$ cat src/rtl/pim_alu_io_retimer.sv
// I/O retiming stage between the PIM command/data interface and the bank ALU cores.
// It also holds the bank configuration register, which is committed only while all channels are quiet.
module pim_alu_io_retimer #(
  parameter int DATA_W     = 256,
  parameter int CFG_W      = 28,
  parameter int NUM_CH     = 1,
  parameter int IN_STAGES  = 1,
  parameter int OUT_STAGES = 1,
  parameter int QUIET_CYC  = 4,
  parameter logic [CFG_W-1:0] CFG_DEFAULT = CFG_W'(28'h851F)
) (
  input  logic                     clk,
  input  logic                     rst_x,
  input  logic [NUM_CH-1:0]        hpc_clear_i,
  input  logic [NUM_CH-1:0]        src_a_rd_i,
  input  logic [NUM_CH-1:0]        src_b_rd_i,
  input  logic [NUM_CH-1:0]        dst_c_wr_i,
  input  logic [NUM_CH-1:0]        vec_a_wr_i,
  input  logic [NUM_CH*DATA_W-1:0] req_data_i,
  input  logic [NUM_CH*DATA_W-1:0] dram_data_i,
  input  logic                     cfg_wr_en_i,
  input  logic [CFG_W-1:0]         cfg_wr_data_i,
  input  logic [NUM_CH*DATA_W-1:0] core_result_i,
  output logic [NUM_CH-1:0]        hpc_clear_o,
  output logic [NUM_CH-1:0]        src_a_rd_o,
  output logic [NUM_CH-1:0]        src_b_rd_o,
  output logic [NUM_CH-1:0]        dst_c_wr_o,
  output logic [NUM_CH-1:0]        vec_a_wr_o,
  output logic [NUM_CH*DATA_W-1:0] req_data_o,
  output logic [NUM_CH*DATA_W-1:0] dram_data_o,
  output logic [CFG_W-1:0]         bank_cfg_o,
  output logic [NUM_CH*DATA_W-1:0] result_o,
  output logic                     cfg_pending_o,
  output logic                     cfg_applied_o
);

  localparam int RW = NUM_CH * DATA_W;
  localparam int IW = 5 * NUM_CH + 2 * RW;
  localparam int QW = $clog2(QUIET_CYC + 1);
  localparam logic [QW-1:0] QUIET_MAX = QW'(QUIET_CYC);

  logic [IW-1:0]    in_bus_s;
  logic [IW-1:0]    in_pipe_r [IN_STAGES];
  logic [RW-1:0]    out_pipe_r [OUT_STAGES];
  logic             strobe_any_s;
  logic             commit_s;
  logic [QW-1:0]    quiet_r;
  logic             pend_r;
  logic [CFG_W-1:0] pend_val_r;
  logic [CFG_W-1:0] cfg_r;
  logic             applied_r;

  assign in_bus_s = {hpc_clear_i, src_a_rd_i, src_b_rd_i, dst_c_wr_i, vec_a_wr_i,
                     req_data_i, dram_data_i};

  // Input retiming chain: strobes and data travel together, no enable.
  always_ff @(posedge clk or posedge rst_x) begin
    if (rst_x) begin
      for (int i = 0; i < IN_STAGES; i++) in_pipe_r[i] <= '0;
    end else begin
      in_pipe_r[0] <= in_bus_s;
      for (int i = 1; i < IN_STAGES; i++) in_pipe_r[i] <= in_pipe_r[i-1];
    end
  end

  // Result retiming chain from the cores back to the interface.
  always_ff @(posedge clk or posedge rst_x) begin
    if (rst_x) begin
      for (int i = 0; i < OUT_STAGES; i++) out_pipe_r[i] <= '0;
    end else begin
      out_pipe_r[0] <= core_result_i;
      for (int i = 1; i < OUT_STAGES; i++) out_pipe_r[i] <= out_pipe_r[i-1];
    end
  end

  assign {hpc_clear_o, src_a_rd_o, src_b_rd_o, dst_c_wr_o, vec_a_wr_o,
          req_data_o, dram_data_o} = in_pipe_r[IN_STAGES-1];
  assign result_o = out_pipe_r[OUT_STAGES-1];

  // Quiet detection and commit qualification; a write in the same cycle defers the commit.
  always_comb begin
    strobe_any_s = |{hpc_clear_i, src_a_rd_i, src_b_rd_i, dst_c_wr_i, vec_a_wr_i};
    if (pend_r && (quiet_r == QUIET_MAX) && !strobe_any_s && !cfg_wr_en_i) begin
      commit_s = 1'b1;
    end else begin
      commit_s = 1'b0;
    end
  end

  // Configuration state: quiet counter, last-wins pending value, active config and applied pulse.
  always_ff @(posedge clk or posedge rst_x) begin
    if (rst_x) begin
      quiet_r    <= QUIET_MAX;
      pend_r     <= 1'b0;
      pend_val_r <= '0;
      cfg_r      <= CFG_DEFAULT;
      applied_r  <= 1'b0;
    end else begin
      if (strobe_any_s) begin
        quiet_r <= '0;
      end else if (quiet_r != QUIET_MAX) begin
        quiet_r <= quiet_r + QW'(1);
      end else begin
        quiet_r <= quiet_r;
      end
      if (cfg_wr_en_i) begin
        pend_val_r <= cfg_wr_data_i;
        pend_r     <= 1'b1;
      end else if (commit_s) begin
        pend_r <= 1'b0;
      end else begin
        pend_r <= pend_r;
      end
      if (commit_s) begin
        cfg_r <= pend_val_r;
      end else begin
        cfg_r <= cfg_r;
      end
      applied_r <= commit_s;
    end
  end

  assign bank_cfg_o    = cfg_r;
  assign cfg_pending_o = pend_r;
  assign cfg_applied_o = applied_r;

endmodule

$ cat config.mk
export PLATFORM = ihp-sg13g2
export DESIGN_NAME = pim_alu_io_retimer
export DESIGN_NICKNAME = d
export VERILOG_FILES = /design/src/rtl/pim_alu_io_retimer.sv
export SDC_FILE = /design/constraint.sdc
export NUM_CORES = 1
export LEC_CHECK = 0
export BUFFER_PORTS_ARGS = -buffer_cell sg13g2_buf_1
export CORE_AREA = 17 17 525 528
export CTS_CLUSTER_SIZE = 4
export DETAILED_ROUTE_END_ITERATION = 10
export DIE_AREA = 0 0 542 545
export PLACE_DENSITY = 0.42
export SLEW_MARGIN = 15
export SYNTH_ARGS = -nofsm -noshare
export SYNTH_HDL_FRONTEND = slang
export SYNTH_SLANG_ARGS = --single-unit
$ cat constraint.sdc
create_clock -name clk -period 33.1 [get_ports clk]
set_input_delay 4.965 -clock clk [delete_from_list [all_inputs] [get_ports clk]]
set_output_delay 4.965 -clock clk [all_outputs]
set_load 0.005 [all_outputs]
==> flow_summary.ini, run 1 <==
[finish]
final_nets = 3742
layout-drive-gt1-share_pct = 9.38
area_growth_pct = 59.0
seq_area_mm2 = 0.0409
fin_cells = 2960
fill_cells = 16800
multi_input_area_mm2 = 0.00119

[timing]
fmax_ghz = 0.136
relSlewSlack_pct = 80.7
finalCriticalPeriod_ns = 7.36
rsz0062_at_grt = false
drv_fanout = 1
finalHoldViolCount = 0
finalSetupViolations = 0
drv_slew = 0
fin_crit_sh_pct = 22.2
worst_pin_slew_ns = 0.483
setup_tns_ns = 0
skew_ns = 0.0164

[route]
vias = 15700
wl_per_cell_um = 66.4
wl_metal4_um = 2190
dr.pass1.iters = 4
metal2Wirelength_um = 81700
highest_layer = Metal5
wl_metal3_um = 112000
drt_iter0_drc = 606
via_per_inst = 5.31
drc = 0
drt-total-wl_um = 196000
ant_nets = 0

[power_and_ir_drop]
p_per_area_mw_per_mm2 = 46.3
leakage_uw = 12.5
vdd_ir_drop_max_mv = 0.405

[placement]
dp_cells = 2678
portBuffers = 1606
hpwl_um = 173000
gp_congestion = 0.671

[synthesis]
ys_types = 21
yosysSeqAreaShare_pct = 96.6
synth_area_mm2 = 0.0423
synth_cells = 938
avgSynthCellArea_um2 = 45.1
syn_nets = 1742
ys_warn_count = 1
ys_ff_latch = 834

[worst_setup_path]
worstPathRequired_ns = 33.34
r2r-start = quiet_r[0]
cp-start-kind = primary input
critical_path.top_delay_family = buffers and inverters
cpMostUsedCell = buf_1
critPathMaxFanout = 8
cpMaxStageDelayCell = buf_1
ff2ff_setup_slack_ns = 31.58
crit_type = primary input to asynchronous set/reset pin
path_depth = 12
critPathBufInv = 12
r2r-end = bank_cfg_o[13]
arrival_ns = 7.60
rr_worst_depth = 4
crit_chain = buf_1, inv_1, buf_1, buf_1, buf_1, buf_1, buf_1, buf_1, buf_1, buf_1, buf_1, buf_1
setup.worst_path.end_class = asynchronous set/reset pin
critical-path-max-stage-delay_ns = 0.29

[grt]
grt_max_degree = 17
grt-ovfl-total = 0
grt_pass1_vias = 18000
grt_pass1_wl_um = 243000
grt_use_total_pct = 8.34
grt_antenna_before_repair = 57

[clock_tree]
clkTransAtPathRegs_ns = 0.02
cts-htree-levels = 5
cts_tree = done
post_cts_resized = 0
cts.sinks = 834
ctsRootBufferMaster = buf_16
clk_path_buf_depth = 4
clk_latency_ns = 0.43
cts_buffers = 258
ctsHoldBuffers = 0
post-cts-setup-buffer-count = 0

[floorplanning]
dieArea_mm2 = 0.295
die_h_um = 545
core_area_mm2 = 0.257
initial_core_util_pct = 16.5
ioPinCount = 1607
row_count = 134
die_w_um = 542
tap_cells = 0

[flow_run]
maxCapViolCount = 0

[min_path]
min_path_cells = 2
min_path_type = flip-flop to flip-flop
hp-start = pend_val_r[10]
hold_end = pend_val_r[10]

[outcome]
outcome = finished, violations left
violations = max-fanout violations
==> cell usage after synthesis <==
library cell  count  area [um^2]
a21o_1            1         12.7
buf_1             3         21.8
buf_16            2         90.7
buf_2             1         9.07
buf_8             1         23.6
dfrbpq_1        834        40900
inv_1            17         92.5
mux2_1           48          871
nand2_1           9         65.3
nand2b_1          2         18.1
nand2b_2          1         14.5
nand3b_1          1         12.7
nor2_1            1         7.26
nor3_1            3         27.2
nor4_1            1         10.9
nor4_2            1         21.8
o21ai_1           8         72.6
or3_2             1         14.5
or4_1             1         14.5
xnor2_1           1         14.5
xor2_1            1         14.5
==> report_power, final <==
part           switching (uW)  internal, uW
clock network             428          1190
registers                13.9          1380
logic                    51.7          32.0
==> worst reg2reg max path, delay by kind of cell, from the launching register on <==
| family | cells | stage delay (ns) |
|---|---|---|
| buf+inv | 1 | 0.34 |
| simple gates | 2 | 0.63 |
| mux | 1 | 0.22 |
| flops | 1 | 0.21 |
==> final cells by class <==
cell class	count	area share (%)
sequential	834	60.7
clock buffer	273	18.4
timing repair buffer	1747	18.9
multi-input combinational	80	1.77
clock inverter	1	0.0108
inverter	17	0.138
antenna	8	0.0647
==> kinds of logic (layout without fill, tap and decap cells) <==
family / Yosys count / after routing / synth area share (%)
other cells: 0 / 8 / 0
compound gates: 9 / 9 / 0.202
mux: 48 / 48 / 2.06
xor+xnor: 2 / 2 / 0.0687
simple gates: 21 / 21 / 0.489
flops: 834 / 834 / 96.6
buf+inv: 24 / 2038 / 0.562
==> flip-flops by register name (all words and copies together), names as in the netlist <==
name / count
in_pipe_r: 517
result_o: 256
bank_cfg_o: 28
pend_val_r: 28
quiet_r: 3
cfg_applied_o: 1
cfg_pending_o: 1
==> layer usage <==
layer / up-vias / track usage [%]
Metal2: 7637 / 15.8
Metal5: - / 0
Metal1: 7833 / -
Metal3: 188 / 17.1
Metal4: 58 / 0.208
==> stage by stage <==
stage / instance area [um^2] / worst slack [ns] / total power (uW) / util [%] / hold slack [ns]
after global routing: 67200 / 25.54 / 3170 / 26.2 / 0.272
after CTS: 67200 / 25.70 / 3120 / 26.2 / 0.292
after detailed placement: 54800 / 25.16 / 1490 / 21.3 / 0.289
after floorplan: 42300 / 13.96 / 1490 / - / 0.272
final: 67300 / 25.74 / 3110 / 26.2 / 0.298
after global placement: 54800 / 25.16 / 1490 / 21.3 / 0.285
==> layout by cell type (no fill, tap or decap), drive strengths merged <==
| cell | instances |
|---|---|
| xor2 | 1 |
| nand2b | 3 |
| dfrbpq | 834 |
| a21o | 1 |
| or3 | 1 |
| or4 | 1 |
| nor3 | 3 |
| nand2 | 9 |
| xnor2 | 1 |
| antennanp | 8 |
| inv | 18 |
| mux2 | 48 |
| nand3b | 1 |
| nor4 | 2 |
| o21ai | 8 |
| buf | 2020 |
| nor2 | 1 |
==> how the worst max path moves through the flow <==
stage               start             to
finish              rst_x   result_o[62]
global route        rst_x   result_o[62]
CTS                 rst_x  result_o[208]
detailed placement  rst_x  result_o[191]
global placement    rst_x    result_o[0]
floorplan           rst_x  bank_cfg_o[0]
Power figures use the tool's default switching activity.
==> inputs of run 2 (changes only) <==
- clock period: 33.1 -> 7.4 ns (I/O delays scaled with it)
==> run 2 against run 1 <==
- the flow still finishes with violations (max-fanout violations)
- clock skew decreased by 0.0032 ns
- flip-flop and latch count stayed put
- global-route usage increased by 0.051 points
- worst hold slack lost 0.0056 ns
- total power rose to 4.5 times the previous value
- clock power grew to 4.5 times the previous value
- critical path depth shrank 2
- register-to-register slack worse by 26 ns
- count of clock-buffer cells in the layout unchanged
- sequential power grew to 4.5 times the previous value
- final area barely moved
- critical path type unchanged
- critical endpoint is now in_pipe_r[88]
==> flow_summary.ini, run 2 (synthesis results as in run 1) <==
[outcome]
outcome = finished, violations left
violations = max-fanout violations

[floorplanning]
core_area_mm2 = 0.257
die_h_um = 545
dieArea_mm2 = 0.295
tap_cells = 0
initial_core_util_pct = 16.5
row_count = 134
die_w_um = 542
ioPinCount = 1607

[worst_setup_path]
setup.worst_path.end_class = asynchronous set/reset pin
rr_worst_depth = 5
r2r-end = bank_cfg_o[14]
crit_type = primary input to asynchronous set/reset pin
arrival_ns = 3.10
ff2ff_setup_slack_ns = 5.89
r2r-start = quiet_r[0]
critPathMaxFanout = 8
cp-start-kind = primary input
worstPathRequired_ns = 7.65

[placement]
dp_cells = 2684
hpwl_um = 173000
placed_area_mm2 = 0.0549
portBuffers = 1606
gp_congestion = 0.678

[finish]
final_common_cell = buf_1
largest_register = in_pipe_r
layout_common_cells = buf_1, dfrbpq_1, buf_16
largest_reg_flops = 517
fill_cells = 16900
fin_util_pct = 26.2
layout-drive-gt1-share_pct = 9.43
final_nets = 3748
area_growth_pct = 59.1
final_design_area_no_fill_mm2 = 0.0673
fin_cells = 2961

[min_path]
hp-start = pend_val_r[3]
min_path_type = flip-flop to flip-flop
min_path_cells = 2
hold_end = pend_val_r[3]

[power_and_ir_drop]
vdd_ir_drop_max_mv = 2.10
leakage_uw = 12.5
p_total_uw = 13900
p_per_area_mw_per_mm2 = 207

[timing]
fin_crit_sh_pct = 38.6
finalHoldViolCount = 0
setup_tns_ns = 0
relSlewSlack_pct = 89.3
fmax_ghz = 0.350
finalCriticalPeriod_ns = 2.86
rsz0062_at_grt = false
drv_fanout = 1
worst_pin_slew_ns = 0.269
drv_slew = 0
skew_ns = 0.0132
finalSetupViolations = 0

[clock_tree]
cts.sinks = 834
clk_path_buf_depth = 4
cts_buffers = 258
ctsHoldBuffers = 0
ctsRootBufferMaster = buf_16
clk_latency_ns = 0.43
post_cts_resized = 0
post-cts-setup-buffer-count = 0
clkTransAtPathRegs_ns = 0.02
cts-htree-levels = 5
cts_tree = done

[grt]
grt_pass1_vias = 18300
grt_use_total_pct = 8.39
grt_max_degree = 17
grt_pass1_wl_um = 244000
grt_antenna_before_repair = 44
grt-ovfl-total = 0

[route]
wl_metal4_um = 2170
wl_metal3_um = 113000
dr.pass1.iters = 6
drt_iter0_drc = 627
vias = 15800
metal2Wirelength_um = 81800
via_per_inst = 5.34
drc = 0
wl_per_cell_um = 66.6
ant_nets = 0
drt-total-wl_um = 197000

[flow_run]
maxCapViolCount = 0
## run 2: changes by cell type in the layout (fill, tap and decap cells not counted)
cell / delta
inv_4: +1
buf_2: +1
inv_1: -1
buf_1: +5
antennanp: -5
## run 2: cell type report
class	instances	area [um^2]	share of cell area (%)
sequential	834	40900	60.7
multi-input combinational	80	1190	1.77
timing repair buffer	1753	12700	18.9
antenna	3	16.3	0.0243
clock inverter	1	7.26	0.0108
inverter	17	98.0	0.146
clock buffer	273	12400	18.4
## run 2: how the worst max path moves through the flow
stage           from              to  depth (start not counted)
2_1_floorplan  rst_x   bank_cfg_o[0]                          1
3_3_place_gp   rst_x  in_pipe_r[338]                         10
3_5_place_dp   rst_x   in_pipe_r[95]                         10
4_1_cts        rst_x   result_o[101]                         10
5_1_grt        rst_x   result_o[101]                         10
6_report       rst_x   in_pipe_r[88]                         10
## run 2: critical path, cell delays in order
cell and delay (ns):
buf_1 0.08, inv_4 0.06, buf_2 0.24, buf_1 0.25
buf_1 0.27, buf_1 0.23, buf_1 0.21, buf_1 0.19
buf_1 0.20, buf_1 0.25
## run 2: metal layers
metal   track usage (%)  share of wire (%)  vias to the layer above
Metal1                -                  -                     7842
Metal2             15.7                 41                     7689
Metal3             17.3                 57                      204
Metal4            0.290                1.1                       70
Metal5                0               0.27                        -
## run 2: where the power goes
| group | total (uW) | internal, uW | switching [uW] |
|---|---|---|---|
| sequential | 6240 | 6180 | 61.1 |
| clock | 7290 | 5340 | 1940 |
| combinational | 379 | 144 | 235 |
## run 2: through the flow
step                      setup WS [ns]  hold slack [ns]
after detailed placement           4.01            0.287
after global routing               4.46            0.271
after CTS                          4.54            0.235
after global placement             4.01            0.283
after floorplan                    2.54            0.272
final                              4.54            0.292
